The PDK used here is ASAP7 with modified .lib files: the timing, capacitance and power values were changed, while the .lef, .gds and wire RC files are unchanged. All results below are for the modified .lib, and differ from what the original PDK gives.

`config.mk`:
```
export PLATFORM = asap7
export DESIGN_NAME = if_id_flush_reg
export DESIGN_NICKNAME = d
export VERILOG_FILES = /design/src/rtl/if_id_flush_reg.sv
export SDC_FILE = /design/constraint.sdc
export NUM_CORES = 1
export LEC_CHECK = 0
export BUFFER_PORTS_ARGS = -buffer_cell BUFx2_ASAP7_75t_R
export CAP_MARGIN = 20
export CORE_ASPECT_RATIO = 2
export CORE_UTILIZATION = 23
export CORNER = TC
export CTS_BUF_LIST = BUFx8_ASAP7_75t_R BUFx16f_ASAP7_75t_R
export DETAILED_ROUTE_END_ITERATION = 10
export PLACE_DENSITY = 0.53
export SETUP_SLACK_MARGIN = 2.0
export SYNTH_ARGS = -nofsm -noshare
export SYNTH_HDL_FRONTEND = slang
export SYNTH_SLANG_ARGS = --single-unit
export TC_NLDM_LIB_FILES = /design/modified/asap7sc7p5t_AO_RVT_TT_nldm_211120.lib /design/modified/asap7sc7p5t_INVBUF_RVT_TT_nldm_220122.lib /design/modified/asap7sc7p5t_OA_RVT_TT_nldm_211120.lib /design/modified/asap7sc7p5t_SIMPLE_RVT_TT_nldm_211120.lib /design/modified/asap7sc7p5t_SEQ_RVT_TT_nldm_220123.lib
```
`constraint.sdc`:
```
# times in ps, capacitances in fF
create_clock -name clk -period 206 [get_ports clk]
set_input_delay 41.2 -clock clk [delete_from_list [all_inputs] [get_ports clk]]
set_output_delay 41.2 -clock clk [all_outputs]
set_load 5 [all_outputs]
```
`src/rtl/if_id_flush_reg.sv`:
```
// IF/ID pipeline register: captures PC/instruction, holds on stall, and injects
// FLUSH_CYCLES NOP bubbles on a flush request. Optional bubble counter: IF_ID_FLUSH_COUNT_EN.
module if_id_flush_reg #(
  parameter int          XLEN         = 32,
  parameter logic [31:0] NOP_INSTR    = 32'h00000013,
  parameter int          FLUSH_CYCLES = 1
) (
  input  logic            clk,
  input  logic            reset,
  input  logic [XLEN-1:0] pcIn,
  input  logic [31:0]     instrIn,
  input  logic            stall,
  input  logic            nopEnable,
  output logic [XLEN-1:0] pcOut,
  output logic [31:0]     instrOut,
  output logic            validOut,
  output logic            flushActive,
  output logic [31:0]     flushCount
);

  typedef enum logic [1:0] {RUN, FLUSH, STALL} state_t;

  localparam logic [2:0] CNT_INIT = 3'(FLUSH_CYCLES - 1);

  state_t          stateReg, stateNext;
  logic [2:0]      cntReg, cntNext;
  logic [XLEN-1:0] pcNext;
  logic [31:0]     instrNext;
  logic            validNext, flushNext;
  logic            loadBubble;

  always_comb begin
    stateNext  = stateReg;
    cntNext    = cntReg;
    pcNext     = pcOut;
    instrNext  = instrOut;
    validNext  = validOut;
    flushNext  = flushActive;
    loadBubble = 1'b0;
    case (stateReg)
      FLUSH: begin
        // stall is ignored while bubbles drain; a new request restarts the count
        loadBubble = 1'b1;
        if (nopEnable) begin
          cntNext   = CNT_INIT;
          stateNext = (CNT_INIT != 3'd0) ? FLUSH : RUN;
        end else begin
          cntNext   = cntReg - 3'd1;
          stateNext = (cntReg == 3'd1) ? RUN : FLUSH;
        end
      end
      default: begin
        if (nopEnable) begin
          loadBubble = 1'b1;
          cntNext    = CNT_INIT;
          stateNext  = (CNT_INIT != 3'd0) ? FLUSH : RUN;
        end else if (stall) begin
          stateNext = STALL;
        end else begin
          pcNext    = pcIn;
          instrNext = instrIn;
          validNext = 1'b1;
          flushNext = 1'b0;
          stateNext = RUN;
        end
      end
    endcase
    // a bubble keeps the last PC so decode still sees a sensible address
    if (loadBubble) begin
      instrNext = NOP_INSTR;
      validNext = 1'b0;
      flushNext = 1'b1;
    end
  end

  always_ff @(posedge clk or posedge reset) begin
    if (reset) begin
      stateReg    <= RUN;
      cntReg      <= 3'd0;
      pcOut       <= '0;
      instrOut    <= NOP_INSTR;
      validOut    <= 1'b0;
      flushActive <= 1'b0;
    end else begin
      stateReg    <= stateNext;
      cntReg      <= cntNext;
      pcOut       <= pcNext;
      instrOut    <= instrNext;
      validOut    <= validNext;
      flushActive <= flushNext;
    end
  end

`ifdef IF_ID_FLUSH_COUNT_EN
  logic [31:0] flushCountReg;

  always_ff @(posedge clk or posedge reset) begin
    if (reset)           flushCountReg <= '0;
    else if (loadBubble) flushCountReg <= flushCountReg + 32'd1;
  end

  assign flushCount = flushCountReg;
`else
  assign flushCount = '0;
`endif

endmodule
```
`asap7_excerpts/config.mk`:
```
# Some lines of asap7/config.mk
# The design's config.mk overrides what is set with ?=.
export DONT_USE_CELLS          = *x1p*_ASAP7* *xp*_ASAP7*
export DONT_USE_CELLS          += SDF* ICG*
export IO_PLACER_H             ?= M4
export IO_PLACER_V             ?= M5
export MIN_ROUTING_LAYER       ?= M2
export MIN_CLK_ROUTING_LAYER   ?= M4
export MAX_ROUTING_LAYER       ?= M7
```
`asap7_excerpts/tech.lef`:
```
# Some lines of asap7/lef/asap7_tech_1x_201209.lef
LAYER M1
  TYPE ROUTING ;
  DIRECTION VERTICAL ;
  PITCH 0.036 ;
  WIDTH 0.018 ;
END M1
LAYER M2
  TYPE ROUTING ;
  DIRECTION HORIZONTAL ;
  WIDTH 0.018 ;
  PITCH 0.045 0.036 ;
END M2
LAYER M3
  TYPE ROUTING ;
  DIRECTION VERTICAL ;
  PITCH 0.036 ;
  WIDTH 0.018 ;
END M3
LAYER M4
  TYPE ROUTING ;
  DIRECTION HORIZONTAL ;
  PITCH 0.048 ;
  WIDTH 0.024 ;
END M4
LAYER M5
  TYPE ROUTING ;
  DIRECTION VERTICAL ;
  PITCH 0.048 ;
  WIDTH 0.024 ;
END M5
LAYER M6
  TYPE ROUTING ;
  DIRECTION HORIZONTAL ;
  PITCH 0.064 ;
  WIDTH 0.032 ;
END M6
LAYER M7
  TYPE ROUTING ;
  DIRECTION VERTICAL ;
  PITCH 0.064 ;
  WIDTH 0.032 ;
  TYPE ROUTING ;
  DIRECTION VERTICAL ;
END M7
# Some lines of asap7/lef/asap7sc7p5t_28_R_1x_220121a.lef
SITE asap7sc7p5t
  CLASS CORE ;
  SIZE 0.054 BY 0.270 ;
END asap7sc7p5t
```
`asap7_excerpts/setRC.tcl`:
```
# Some lines of asap7/setRC.tcl
# Resistance in kohm and capacitance in fF, per um of wire. Final timing uses extracted values instead.
set_layer_rc -layer M2 -resistance 4.62311E-02 -capacitance 1.84542E-01
set_layer_rc -layer M3 -resistance 3.63251E-02 -capacitance 1.53955E-01
set_layer_rc -layer M4 -resistance 2.03083E-02 -capacitance 1.89434E-01
set_layer_rc -layer M5 -resistance 1.93005E-02 -capacitance 1.71593E-01
set_layer_rc -layer M6 -resistance 1.18619E-02 -capacitance 1.76146E-01
set_layer_rc -layer M7 -resistance 1.25311E-02 -capacitance 1.47030E-01
set_wire_rc -signal -resistance 3.23151E-02 -capacitance 1.73323E-01
set_wire_rc -clock -resistance 5.13971E-02 -capacitance 1.44549E-01
```
`asap7_excerpts/modified/cells.lib`:
```
/* modified .lib: these are not the original PDK's values */
/* Excerpt of the modified library that the flow read. It holds, for a selection of cell families,
   the type with the most instances after synthesis of the first run. It also covers part of the
   worst setup path after synthesis of the first run. Delay tables are given for some arcs of that
   path, cut to the rows and columns near its slews and loads. Where several tables fit an arc's
   edges, the slowest sets its delay; tables that set no delay on this path are left out. The other
   tables are samples, cut to their first index points. Units and nominal conditions, the same in
   each file, are given once. Other cells, attributes and tables are omitted. */
/* /design/modified/asap7sc7p5t_AO_RVT_TT_nldm_211120.lib (modified) */
library (asap7sc7p5t_AO_RVT_TT_nldm_211120) {
  delay_model : table_lookup;
  capacitive_load_unit (1,ff);
  leakage_power_unit : "1pW";
  time_unit : "1ps";
  voltage_unit : "1V";
  nom_voltage : 0.7;
  lu_table_template (delay_template_7x7_x1) {
    variable_1 : input_net_transition;
    variable_2 : total_output_net_capacitance;
  }
  power_lut_template (power_template_7x7_x1) {
    variable_1 : input_transition_time;
    variable_2 : total_output_net_capacitance;
  }
  cell (AO211x2_ASAP7_75t_R) {
    area : 0.23328;
    leakage_power () {
      value : 107.026;
    }
    pin (Y) {
      direction : output;
      function : "(A1 * A2) + (B) + (C)";
      timing () {
        related_pin : "A1";
        timing_sense : positive_unate;
        timing_type : combinational;
        cell_rise (delay_template_7x7_x1) {
          index_1 ("5, 10, 20");
          index_2 ("1.44, 2.88, 5.76");
          values ( \
            "19.8088, 22.6588, 27.5156", \
            "20.814, 23.6808, 28.5388", \
            "23.0406, 25.8907, 30.7291" \
          );
        }
      }
      internal_power () {
        related_pin : "C";
        when : "(!A1 * !A2 * !B)";
        rise_power (power_template_7x7_x1) {
          index_1 ("5, 10");
          index_2 ("1.44, 2.88, 5.76");
          values ( \
            "0.11264, 0.118613, 0.125069", \
            "0.107131, 0.112936, 0.119315" \
          );
        }
      }
    }
    pin (A1) {
      direction : input;
      capacitance : 1.02226;
    }
    pin (A2) {
      direction : input;
      capacitance : 0.963201;
    }
    pin (B) {
      direction : input;
      capacitance : 0.926751;
    }
    pin (C) {
      direction : input;
      capacitance : 0.971652;
    }
  }
}
/* /design/modified/asap7sc7p5t_INVBUF_RVT_TT_nldm_220122.lib (modified) */
library (asap7sc7p5t_INVBUF_RVT_TT_nldm_211120) {
  lu_table_template (delay_template_7x7_x1) {
    variable_1 : input_net_transition;
    variable_2 : total_output_net_capacitance;
  }
  cell (BUFx2_ASAP7_75t_R) {
    area : 0.0729;
    leakage_power () {
      value : 102.319;
    }
    pin (Y) {
      direction : output;
      function : "A";
    }
    pin (A) {
      direction : input;
      capacitance : 0.470166;
    }
  }
  cell (BUFx3_ASAP7_75t_R) {
    area : 0.08748;
    pin (Y) {
      direction : output;
      function : "A";
      timing () {
        related_pin : "A";
        timing_sense : positive_unate;
        timing_type : combinational;
        cell_rise (delay_template_7x7_x1) {
          index_1 ("5, 10");
          index_2 ("2.88, 5.76, 11.52");
          values ( \
            "10.1135, 12.5197, 17.0089", \
            "11.1168, 13.5214, 18.0158" \
          );
        }
      }
    }
    pin (A) {
      direction : input;
      capacitance : 0.554039;
    }
  }
  cell (INVx1_ASAP7_75t_R) {
    area : 0.04374;
    leakage_power () {
      value : 28.1373;
    }
    pin (Y) {
      direction : output;
      function : "!A";
    }
    pin (A) {
      direction : input;
      capacitance : 0.570334;
    }
  }
  cell (INVx6_ASAP7_75t_R) {
    area : 0.11664;
    pin (Y) {
      direction : output;
      function : "!A";
      timing () {
        related_pin : "A";
        timing_sense : negative_unate;
        timing_type : combinational;
        cell_rise (delay_template_7x7_x1) {
          index_1 ("5, 10");
          index_2 ("5.76, 11.52, 23.04");
          values ( \
            "4.29582, 6.49768, 10.835", \
            "5.33974, 7.52315, 11.8512" \
          );
        }
      }
    }
    pin (A) {
      direction : input;
      capacitance : 3.20384;
    }
  }
}
/* /design/modified/asap7sc7p5t_OA_RVT_TT_nldm_211120.lib (modified) */
library (asap7sc7p5t_OA_RVT_TT_nldm_211120) {
  lu_table_template (delay_template_7x7_x1) {
    variable_1 : input_net_transition;
    variable_2 : total_output_net_capacitance;
  }
  power_lut_template (power_template_7x7_x1) {
    variable_1 : input_transition_time;
    variable_2 : total_output_net_capacitance;
  }
  cell (OA21x2_ASAP7_75t_R) {
    area : 0.10206;
    leakage_power () {
      value : 122.697;
    }
    pin (Y) {
      direction : output;
      function : "(A1 * B) + (A2 * B)";
      timing () {
        related_pin : "B";
        timing_sense : positive_unate;
        timing_type : combinational;
        when : "(A1 * !A2)";
        cell_rise (delay_template_7x7_x1) {
          index_1 ("10, 20");
          index_2 ("1.44, 2.88");
          values ( \
            "23.8613, 27.6844", \
            "26.2417, 30.0586" \
          );
        }
      }
      internal_power () {
        related_pin : "B";
        when : "(!A1 * A2)";
        rise_power (power_template_7x7_x1) {
          index_1 ("5, 10");
          index_2 ("1.44, 2.88");
          values ( \
            "0.161334, 0.16913", \
            "0.157895, 0.165456" \
          );
        }
      }
    }
    pin (A1) {
      direction : input;
      capacitance : 0.504762;
    }
    pin (A2) {
      direction : input;
      capacitance : 0.532251;
    }
    pin (B) {
      direction : input;
      capacitance : 0.521115;
    }
  }
}
/* /design/modified/asap7sc7p5t_SIMPLE_RVT_TT_nldm_211120.lib (modified) */
library (asap7sc7p5t_SIMPLE_RVT_TT_nldm_211120) {
  lu_table_template (delay_template_7x7_x1) {
    variable_1 : input_net_transition;
    variable_2 : total_output_net_capacitance;
  }
  cell (AND2x2_ASAP7_75t_R) {
    area : 0.08748;
    leakage_power () {
      value : 67.4037;
    }
    pin (Y) {
      direction : output;
      function : "(A * B)";
      timing () {
        related_pin : "A";
        timing_sense : positive_unate;
        timing_type : combinational;
        cell_rise (delay_template_7x7_x1) {
          index_1 ("5, 10, 20");
          index_2 ("1.44, 2.88");
          values ( \
            "12.9503, 15.3383", \
            "13.7575, 16.1383", \
            "15.296, 17.6728" \
          );
        }
      }
    }
    pin (A) {
      direction : input;
      capacitance : 0.584824;
    }
    pin (B) {
      direction : input;
      capacitance : 0.63685;
    }
  }
  cell (NAND2x1_ASAP7_75t_R) {
    area : 0.08748;
    leakage_power () {
      value : 59.3031;
    }
    pin (Y) {
      direction : output;
      function : "(!A) + (!B)";
      timing () {
        related_pin : "A";
        timing_sense : negative_unate;
        timing_type : combinational;
        cell_rise (delay_template_7x7_x1) {
          index_1 ("5, 10");
          index_2 ("0.72, 1.44");
          values ( \
            "8.19791, 10.5396", \
            "9.55307, 11.9717" \
          );
        }
      }
    }
    pin (A) {
      direction : input;
      capacitance : 0.891165;
    }
    pin (B) {
      direction : input;
      capacitance : 0.891298;
    }
  }
  cell (NOR2x1_ASAP7_75t_R) {
    area : 0.08748;
    leakage_power () {
      value : 45.1345;
    }
    pin (Y) {
      direction : output;
      function : "(!A * !B)";
      timing () {
        related_pin : "A";
        timing_sense : negative_unate;
        timing_type : combinational;
        cell_rise (delay_template_7x7_x1) {
          index_1 ("5, 10, 20");
          index_2 ("0.72, 1.44, 2.88");
          values ( \
            "7.50189, 9.76969, 14.2373", \
            "8.71725, 11.003, 15.4938", \
            "10.6469, 13.1903, 17.7052" \
          );
        }
      }
    }
    pin (A) {
      direction : input;
      capacitance : 0.86117;
    }
    pin (B) {
      direction : input;
      capacitance : 0.874775;
    }
  }
  cell (OR2x2_ASAP7_75t_R) {
    area : 0.08748;
    leakage_power () {
      value : 99.1228;
    }
    pin (Y) {
      direction : output;
      function : "(A) + (B)";
      timing () {
        related_pin : "A";
        timing_sense : positive_unate;
        timing_type : combinational;
        cell_rise (delay_template_7x7_x1) {
          index_1 ("5, 10, 20");
          index_2 ("1.44, 2.88");
          values ( \
            "12.7093, 15.0267", \
            "13.9211, 16.2495", \
            "16.2342, 18.5325" \
          );
        }
      }
    }
    pin (A) {
      direction : input;
      capacitance : 0.577657;
    }
    pin (B) {
      direction : input;
      capacitance : 0.593671;
    }
  }
  cell (TIEHIx1_ASAP7_75t_R) {
    area : 0.04374;
    leakage_power () {
      value : 0.552405;
    }
    pin (H) {
      direction : output;
      function : "1";
    }
  }
}
/* /design/modified/asap7sc7p5t_SEQ_RVT_TT_nldm_220123.lib (modified) */
library (asap7sc7p5t_SEQ_RVT_TT_nldm_220123) {
  lu_table_template (delay_template_7x7) {
    variable_1 : input_net_transition;
    variable_2 : total_output_net_capacitance;
  }
  power_lut_template (passive_power_template_7x1) {
    variable_1 : input_transition_time;
  }
  cell (DFFASRHQNx1_ASAP7_75t_R) {
    area : 0.37908;
    leakage_power () {
      value : 193.332;
    }
    pin (QN) {
      direction : output;
      function : "IQN";
      timing () {
        related_pin : "CLK";
        timing_sense : non_unate;
        timing_type : rising_edge;
        cell_fall (delay_template_7x7) {
          index_1 ("5, 10");
          index_2 ("1.44, 2.88");
          values ( \
            "55.8077, 64.5275", \
            "57.4636, 66.1876" \
          );
        }
      }
    }
    pin (CLK) {
      direction : input;
      capacitance : 0.374948;
      internal_power () {
        when : "(!D * !RESETN * !SETN * !QN)";
        rise_power (passive_power_template_7x1) {
          index_1 ("5, 10");
          values ( \
            "0.221622, 0.21921" \
          );
        }
      }
    }
    pin (D) {
      direction : input;
      capacitance : 0.45496;
    }
    pin (RESETN) {
      direction : input;
      capacitance : 0.59923;
    }
    pin (SETN) {
      direction : input;
      capacitance : 0.874355;
    }
    ff (IQN,IQNN) {
      clear : "!SETN";
      clocked_on : "CLK";
      next_state : "!D";
      preset : "!RESETN";
    }
  }
}
```
Results with the modified .lib:
The excerpt's cells in the synthesized netlist of the first run
{"cell_type": "DFFASRHQNx1", "count": 71, "area_um2": 26.915}
{"cell_type": "INVx1", "count": 70, "area_um2": 3.062}
{"cell_type": "OA21x2", "count": 64, "area_um2": 6.532}
{"cell_type": "AND2x2", "count": 58, "area_um2": 5.074}
{"cell_type": "BUFx2", "count": 48, "area_um2": 3.499}
{"cell_type": "AO211x2", "count": 32, "area_um2": 7.465}
{"cell_type": "BUFx3", "count": 4, "area_um2": 0.350}
{"cell_type": "NOR2x1", "count": 4, "area_um2": 0.350}
{"cell_type": "NAND2x1", "count": 3, "area_um2": 0.262}
{"cell_type": "OR2x2", "count": 3, "area_um2": 0.262}
{"cell_type": "INVx6", "count": 1, "area_um2": 0.117}
{"cell_type": "TIEHIx1", "count": 1, "area_um2": 0.044}
{"cell_type": "types not in the excerpt (13)", "count": 25, "area_um2": 2.785}
{"cell_type": "all cells", "count": 384, "area_um2": 56.716}

Slew, load and delay along the worst setup path after synthesis of the first run
OpenSTA, ideal clock, no wires.
{"block": "synth_path_start", "kind": "register to register", "launch_clock_arrival_ps": 0.0}
{"cell_type": "DFFASRHQNx1", "arc": "CLK -> QN", "edges": "rise -> fall", "in_slew_ps": 0.0, "load_cap_fF": 2.06, "cell_delay_ps": 57.9}
{"cell_type": "BUFx12f", "arc": "A -> Y", "edges": "fall -> fall", "in_slew_ps": 30.9, "load_cap_fF": 9.12, "cell_delay_ps": 15.0}
{"cell_type": "INVx6", "arc": "A -> Y", "edges": "fall -> rise", "in_slew_ps": 6.5, "load_cap_fF": 2.67, "cell_delay_ps": 3.4}
{"cell_type": "OA21x2", "arc": "A2 -> Y", "edges": "rise -> rise", "in_slew_ps": 3.4, "load_cap_fF": 0.55, "cell_delay_ps": 18.5}
{"cell_type": "BUFx3", "arc": "A -> Y", "edges": "rise -> rise", "in_slew_ps": 8.9, "load_cap_fF": 3.85, "cell_delay_ps": 11.7}
{"cell_type": "BUFx2", "arc": "A -> Y", "edges": "rise -> rise", "in_slew_ps": 8.9, "load_cap_fF": 7.05, "cell_delay_ps": 17.4}
{"cell_type": "OA21x2", "arc": "B -> Y", "edges": "rise -> rise", "in_slew_ps": 19.6, "load_cap_fF": 0.45, "cell_delay_ps": 23.5}
{"block": "synth_path_end", "t_arrival_ps": 147.5, "required_ps": 187.9, "path_slack_ps": 40.5}

Results with the modified .lib:
==> flow_summary.json, run 1 <==
{
  "worst-setup-path-type": "flip-flop to flip-flop",
  "path_clk_slew_ps": 9,
  "viasPerCell": 4.96,
  "gpl.final_weighted_congestion": 0.518,
  "synth-compound-area-share_pct": 26.1,
  "power_leakage_nw": 33.8,
  "maxCapViolations": 0,
  "wl_m4_um": 179,
  "dr.first_iter.drc_count": 49,
  "grt_overflow": 0,
  "die-width_um": 13.1,
  "max-vdd-ir-drop_mv": 4.36,
  "worstMarginPinSlew_ps": 64.0,
  "finalCriticalPeriod_ps": 184,
  "p_comb_share_pct": 30.3,
  "grt_usage_pct": 5.25,
  "syn_inst": 384,
  "slew_viol_final": 0,
  "dr.pass1.iters": 4,
  "grt_pass1_wl_um": 2010,
  "stdcell_area_um2": 74.8,
  "core_area_um2": 242,
  "num-fill-cells": 1191,
  "rsz0062_at_grt": "false",
  "crit_path_max_fanout": 28,
  "die-area_um2": 317,
  "wl_m2_um": 459,
  "p_sw_share_pct": 35.8,
  "setup.worst_path.end": "pcOut[5]",
  "startpoint": "stateReg[1]",
  "synthAdderAreaFrac_pct": 0,
  "htree_num_levels": 3,
  "timing.setup.tns_ps": 0,
  "r2r-start": "stateReg[1]",
  "drive_gt1_share_pct": 55.0,
  "async_reset_ff_share_pct": 100,
  "synth_top_cell_by_area": "DFFASRHQNx1",
  "switchingPower_mw": 0.310,
  "power.density_nw_per_um2": 11600,
  "cts_setup_buffers": 0,
  "ys_seq_area_share_pct": 47.5,
  "dpl_cell_area_um2": 72.3,
  "synth_commonest_cells": "DFFASRHQNx1, INVx1, OA21x2",
  "clockPowerShare_pct": 34.6,
  "hold_buffers": 0,
  "critPathArrivalTime_ps": 195,
  "route.detailed.drc": 0,
  "synth-simple-area-share_pct": 11.6,
  "n_antenna_cell": 0,
  "nets": 652,
  "area_growth_pct": 32.0,
  "p_int_mw": 0.556,
  "grt_max_degree": 36,
  "ys.flop_type": "DFFASRHQNx1",
  "start_util_pct": 23.4,
  "io_buffers": 133,
  "clk_path_buf_depth": 2,
  "synthTopCellsByArea": "DFFASRHQNx1, AO211x2, OA21x2, AND2x2, BUFx2",
  "die_y_um": 24.2,
  "hold_violations": 0,
  "wl_m3_um": 619,
  "syn_area_per_cell_um2": 0.148,
  "cts_tree": "built",
  "io_pins": 166,
  "yosys_warnings": 1,
  "finalCritPeriodShare_pct": 89.4,
  "r2r-end": "pcOut[5]",
  "wire_per_inst_um": 1.76,
  "synth_comb_area_leader": "compound AO/OA/AOI/OAI gates",
  "synth_xor_area_share_pct": 0,
  "ant_nets": 0,
  "timing.reg2reg.setup_slack_ps": 22,
  "hpwl_um": 1030,
  "max_freq_mhz": 5430,
  "ff2ff_path_depth": 4,
  "clock_skew_ps": 1.78,
  "cts-buffers-inserted": 9,
  "cp-start-kind": "flip-flop",
  "end_kind": "flip-flop",
  "worstPathRequired_ps": 217,
  "maxSlewHeadroom_pct": 80.0,
  "netlist_area_um2": 56.7,
  "synth_cell_types": 25,
  "netlist.area_leader.share_pct": 47.5,
  "status": "finished, final reports clean",
  "cts_num_sinks": 71,
  "routed_wl_um": 1330,
  "grt_pass1_vias": 3801,
  "synth_seq_cells": 71,
  "clock_latency_ps": 29,
  "p_total_mw": 0.867,
  "yosysMostFrequentCell": "DFFASRHQNx1",
  "hold_path.class": "primary input to asynchronous set/reset pin",
  "power_frac_seq_pct": 35.1,
  "cts_resized": 0,
  "vias": 3728,
  "row_count": 81,
  "finalSetupViolCount": 0,
  "final_core_util_pct": 30.9,
  "cts_root_buf": "BUFx8"
}
==> per-stage QoR <==
step | hold WS (ps) | cells | setup slack (ps)
final | 15.5 | 751 | 21.9
after floorplan | 43.8 | 485 | 40.5
after detailed placement | 48.5 | 735 | 24.4
after global placement | 48.7 | 735 | 26.1
after CTS | 16.0 | 751 | 21.8
after global routing | 16.0 | 751 | 15.3
==> critical path: stages, from the launching register on <==
cell and delay [ps]:
DFFASRHQNx1 75, INVx6 9, OA211x2 34, BUFx6f 17
OA21x2 25
==> layout by cell type (no fill, tap or decap), types with 2 or more instances in the layout <==
cell type / count
TIEHIx1: 71
OAI21x1: 2
BUFx2: 133
OA21x2: 64
DFFASRHQNx1: 71
AND2x2: 58
OA211x2: 2
BUFx3: 6
BUFx6f: 8
NOR2x1: 4
NAND2x1: 3
AO211x2: 32
AO21x1: 4
OR2x2: 3
INVx2: 3
INVx1: 72
TIELOx1: 32
BUFx8: 12
==> sequential cells by signal (all words and copies together) (netlist names) <==
| signal | count |
|---|---|
| cntReg | 3 |
| flushActive | 1 |
| instrOut | 32 |
| validOut | 1 |
| stateReg | 2 |
| pcOut | 32 |
==> cell type report <==
cell class	count	area [µm²]	area share [%]
repair buffers	147	11.4	15.2
well taps	162	4.72	6.31
flip-flops and latches	71	26.9	36.0
clock inverters	3	0.160	0.214
tie cells	103	4.51	6.02
inverters	74	3.35	4.48
clock buffers	13	2.42	3.23
multi-input cells	178	21.4	28.6
==> power groups by stage <==
stage	logic (mW)	clock network (mW)	registers [mW]
floorplan	0.209	0	0.307
global placement	0.265	0	0.308
detailed placement	0.266	0	0.308
CTS	0.267	0.312	0.305
global route	0.278	0.324	0.306
finish	0.262	0.300	0.304
==> kinds of logic after synthesis <==
kind of cell | Yosys count
other cells | 2
simple gates | 74
compound gates | 104
flops | 71
buf+inv | 133
==> worst min-delay path by stage <==
stage / start / to / slack, ps
5_1_grt: reset / instrOut[19] / 16
2_1_floorplan: nopEnable / stateReg[0] / 44
4_1_cts: reset / instrOut[19] / 16
3_3_place_gp: reset / instrOut[19] / 49
3_5_place_dp: reset / instrOut[19] / 49
6_report: reset / instrOut[19] / 15
==> layer usage <==
metal | track usage [%] | share of wire [%]
M3 | 10.3 | 47
M2 | 9.63 | 35
M5 | 2.47 | 5.1
M4 | 3.50 | 14
M7 | 0 | 0
M6 | 0 | 0
Power figures use the tool's default switching activity.
==> run 2: changes to the inputs <==
- REMOVE_ABC_BUFFERS: not set -> 1
- SLEW_MARGIN: not set -> 30
Results with the modified .lib:
==> run 2 against run 1 <==
Wire length rose by 1.3%. Critical path type unchanged. Highest routed layer unchanged. Register-to-register slack barely moved. Final area fell by 1.4%. Clock power fell by 21%. Die area did not move. Non-clock buffer count did not move. Flip-flop and latch count did not move. Utilization fell by 0.43 points. Largest power group unchanged.
==> flow_summary.json, run 2 (synthesis results as in run 1) <==
{
  "finalSetupViolCount": 0,
  "crit_path_cell_trace": "INVx6 -> OA211x2 -> BUFx3 -> OA21x2",
  "area_growth_pct": 30.1,
  "cts_num_sinks": 71,
  "grt_usage_pct": 5.28,
  "slowest_stage": "DFFASRHQNx1",
  "switchingPower_mw": 0.304,
  "gpl.final_weighted_congestion": 0.519,
  "grt_max_degree": 36,
  "startpoint": "stateReg[1]",
  "power_leakage_nw": 32.4,
  "stdcell_area_um2": 73.8,
  "cts-buffers-inserted": 9,
  "worst-setup-path-type": "flip-flop to flip-flop",
  "hpwl_um": 1020,
  "ant_nets": 0,
  "r2r-start": "stateReg[1]",
  "p_total_mw": 0.801,
  "nets": 652,
  "clk_path_buf_depth": 2,
  "die-area_um2": 317,
  "drive_gt1_share_pct": 54.7,
  "n_antenna_cell": 0,
  "finalCriticalPeriod_ps": 185,
  "status": "finished, final reports clean",
  "cts_tree": "built",
  "vias": 3698,
  "hold_path.class": "primary input to asynchronous set/reset pin",
  "rsz0062_at_grt": "false",
  "p_comb_share_pct": 32.5,
  "slew_viol_final": 0,
  "layout_common_cells": "BUFx2, INVx1, DFFASRHQNx1, TIEHIx1, OA21x2",
  "grt_pass1_wl_um": 2010,
  "clockPowerShare_pct": 29.4,
  "cts_root_buf": "BUFx8",
  "maxCapViolations": 0,
  "route.detailed.drc": 0,
  "routed_wl_um": 1340,
  "row_count": 81,
  "final_core_util_pct": 30.5,
  "p_sw_share_pct": 37.9,
  "num-fill-cells": 1166,
  "dpl_cell_area_um2": 72.0,
  "maxSlewHeadroom_pct": 79.1,
  "worstPathRequired_ps": 218,
  "power_frac_seq_pct": 38.0,
  "p_int_mw": 0.498,
  "crit_path_max_fanout": 32,
  "critical-path-max-stage-delay_ps": 72,
  "grt_overflow": 0,
  "hold_buffers": 0,
  "wire_per_inst_um": 1.79,
  "dr.pass1.iters": 2,
  "path_clk_slew_ps": 8,
  "top_regs": "instrOut x32, pcOut x32, cntReg x3",
  "die_y_um": 24.2,
  "cts_resized": 0,
  "htree_num_levels": 3,
  "io_buffers": 133,
  "die-width_um": 13.1,
  "viasPerCell": 4.94,
  "start_util_pct": 23.4,
  "finalCritPeriodShare_pct": 89.6,
  "max-vdd-ir-drop_mv": 4.34,
  "cp-start-kind": "flip-flop",
  "grt_pass1_vias": 3853,
  "mostFrequentLayoutCell": "BUFx2",
  "cts_setup_buffers": 0,
  "critPathArrivalTime_ps": 196,
  "core_area_um2": 242,
  "whs_ps": 15.4,
  "worstMarginPinSlew_ps": 66.9,
  "clock_latency_ps": 29,
  "end_kind": "flip-flop",
  "power.density_nw_per_um2": 10900,
  "dr.first_iter.drc_count": 52,
  "io_pins": 166,
  "clock_skew_ps": 1.33,
  "hold_violations": 0,
  "max_freq_mhz": 5420
}
-- run 2: cell count changes in the layout (fill, tap and decap cells not counted), sizes merged --
cell / previous run / this run
BUF: 160 / 156
INV: 77 / 79
-- run 2: stage by stage --
| stage | std cells | TNS (ps) | setup slack (ps) |
|---|---|---|---|
| 6_report | 749 | 0 | 21.3 |
| 2_1_floorplan | 426 | -7575 | -128 |
| 5_1_grt | 749 | 0 | 15.9 |
| 3_5_place_dp | 735 | 0 | 22.9 |
| 3_3_place_gp | 735 | 0 | 24.0 |
| 4_1_cts | 749 | 0 | 21.5 |
-- run 2: power groups by stage --
stage               Sequential, mW  Combinational, mW  Clock [mW]
floorplan                    0.311              0.186           0
global placement             0.308              0.264           0
detailed placement           0.308              0.264           0
CTS                          0.305              0.265       0.246
global route                 0.306              0.276       0.260
finish                       0.305              0.261       0.236
-- run 2: layout make-up --
type	instances	area (µm²)	area share, %
Tie cell	103	4.51	6.11
Timing Repair Buffer	147	11.1	15.0
Tap cell	162	4.72	6.40
Multi-Input combinational cell	178	21.4	29.0
Clock buffer	9	1.57	2.13
Inverter	74	3.35	4.54
Clock inverter	5	0.248	0.336
Sequential cell	71	26.9	36.5
-- run 2: worst max-delay path: cells and delay by family, from the launching register on --
family | cells | cell delay [ps]
buf+inv | 2 | 32
flops | 1 | 72
compound gates | 2 | 56
-- run 2: worst paths after layout --
check	to	slack (ps)	cells past startpoint
worst max-delay path	pcOut[3]	21	4
worst min register to register	flushActive	55	1
worst min-delay path	instrOut[21]	15	2
max in group asynchronous	pcOut[10]	137	3
worst max register to register	pcOut[3]	21	4
min in group clk	stateReg[0]	30	3
-- run 2: metal layers --
metal	track usage, %	routed length, µm
M7	0	0
M3	10.8	655
M2	9.60	474
M4	2.96	138
M5	2.48	74
M6	0	0
==> run 3: changes to the inputs <==
- clock period: 206 -> 225 ps (I/O delays scaled with it)
Results with the modified .lib:
==> run 3 against run 2 <==
Critical path depth did not move. Critical path type unchanged. Final area fell by 0.18%. Clock-buffer cell count up 2. Worst hold slack better by 7.7 ps. Wire length down 1.9%. Final cell count fell by 0.67%. Clock power barely moved. Register-to-register slack improved by 16 ps.
==> flow_summary.json, run 3 (synthesis results as in run 1) <==
{
  "status": "finished, final reports clean",
  "die-area_um2": 317,
  "core_area_um2": 242,
  "vias": 3738,
  "top_regs": "instrOut x32, pcOut x32, cntReg x3",
  "final_core_util_pct": 30.4,
  "grt_max_degree": 72,
  "routed.top_layer": "M5",
  "io_pins": 166,
  "finalSetupViolCount": 0,
  "viasPerCell": 5.02,
  "worst-setup-path-type": "flip-flop to flip-flop",
  "dpl_cell_area_um2": 71.6,
  "cp-start-kind": "flip-flop",
  "clk_path_buf_depth": 2,
  "hold_buffers": 0,
  "slew_viol_final": 0,
  "wl_m2_um": 468,
  "clock_skew_ps": 1.56,
  "grt_usage_pct": 5.28,
  "cts_root_buf": "BUFx8",
  "finalCriticalPeriod_ps": 188,
  "mostFrequentLayoutCell": "BUFx2",
  "wire_per_inst_um": 1.77,
  "io_buffers": 133,
  "worstMarginPinSlew_ps": 82.0,
  "clock_latency_ps": 29,
  "die_y_um": 24.2,
  "grt_pass1_wl_um": 2020,
  "hold_violations": 0,
  "gpl.final_weighted_congestion": 0.505,
  "place_ws_ps": 40.3,
  "cts_resized": 0,
  "cts_tree": "built",
  "power.density_nw_per_um2": 10200,
  "nets": 647,
  "row_count": 81,
  "wl_m3_um": 635,
  "die-width_um": 13.1,
  "end_kind": "flip-flop",
  "cts-buffers-inserted": 9,
  "ant_nets": 0,
  "path_clk_slew_ps": 8,
  "dr.first_iter.drc_count": 62,
  "worstPathRequired_ps": 237,
  "num-fill-cells": 1176,
  "whs_ps": 23.1,
  "rsz0062_at_grt": "false",
  "drive_gt1_share_pct": 54.5,
  "hpwl_um": 968,
  "critPathArrivalTime_ps": 199,
  "power_leakage_nw": 32.4,
  "start_util_pct": 23.4,
  "area_growth_pct": 29.9,
  "dr.pass1.iters": 4,
  "route.detailed.drc": 0,
  "maxSlewHeadroom_pct": 74.4,
  "layout_common_cells": "BUFx2, INVx1, DFFASRHQNx1, TIEHIx1, OA21x2",
  "n_antenna_cell": 0,
  "maxCapViolations": 0,
  "cts_num_sinks": 71,
  "stdcell_area_um2": 73.7,
  "grt_pass1_vias": 3765,
  "finalCritPeriodShare_pct": 83.4,
  "hold_path.class": "primary input to asynchronous set/reset pin",
  "max-vdd-ir-drop_mv": 5.08,
  "crit_path_max_fanout": 18,
  "grt_overflow": 0,
  "max_freq_mhz": 5330,
  "cts_setup_buffers": 0,
  "setup_ws_ps": 37.4,
  "routed_wl_um": 1320,
  "wl_m4_um": 140,
  "htree_num_levels": 3
}
run 3: routing by layer:
metal  vias up  GRT usage [%]
M1        1455              -
M5           0           2.50
M3         204           10.4
M2        2015           10.3
M4          64           2.92
M7           -              0
M6           0              0
run 3: path summary, 6_finish.rpt:
path	startpoint	slack [ps]	to	cells past startpoint
worst max-delay path	stateReg[0]	37	pcOut[25]	4
worst min-delay path	reset	23	instrOut[21]	3
worst max register to register	stateReg[0]	37	pcOut[25]	4
worst min register to register	flushActive	54	flushActive	1
max in group asynchronous	reset	161	instrOut[4]	3
min in group clk	nopEnable	33	stateReg[0]	3
run 3: final cells by class:
class,count,area [µm²],area share [%]
Tap cell,162,4.72,6.41
Inverter,74,3.35,4.55
Multi-Input combinational cell,178,21.4,29.0
Clock buffer,11,1.92,2.61
Clock inverter,3,0.146,0.198
Sequential cell,71,26.9,36.5
Timing Repair Buffer,142,10.7,14.5
Tie cell,103,4.51,6.12
run 3: power breakdown:
group | switching (mW) | internal, mW
Combinational | 0.154 | 0.0836
Sequential | 0.00915 | 0.270
Clock | 0.115 | 0.121
run 3: through the flow:
stage / cells / TNS [ps] / total power [mW]
global route: 744 / 0 / 0.793
CTS: 744 / 0 / 0.769
finish: 744 / 0 / 0.753
global placement: 730 / 0 / 0.522
floorplan: 426 / -6226 / 0.454
detailed placement: 730 / 0 / 0.523
run 3: critical path: stages (launching register included):
cell,delay [ps]
DFFASRHQNx1,71
INVx2,27
BUFx6f,21
AO211x2,23
OA21x2,21
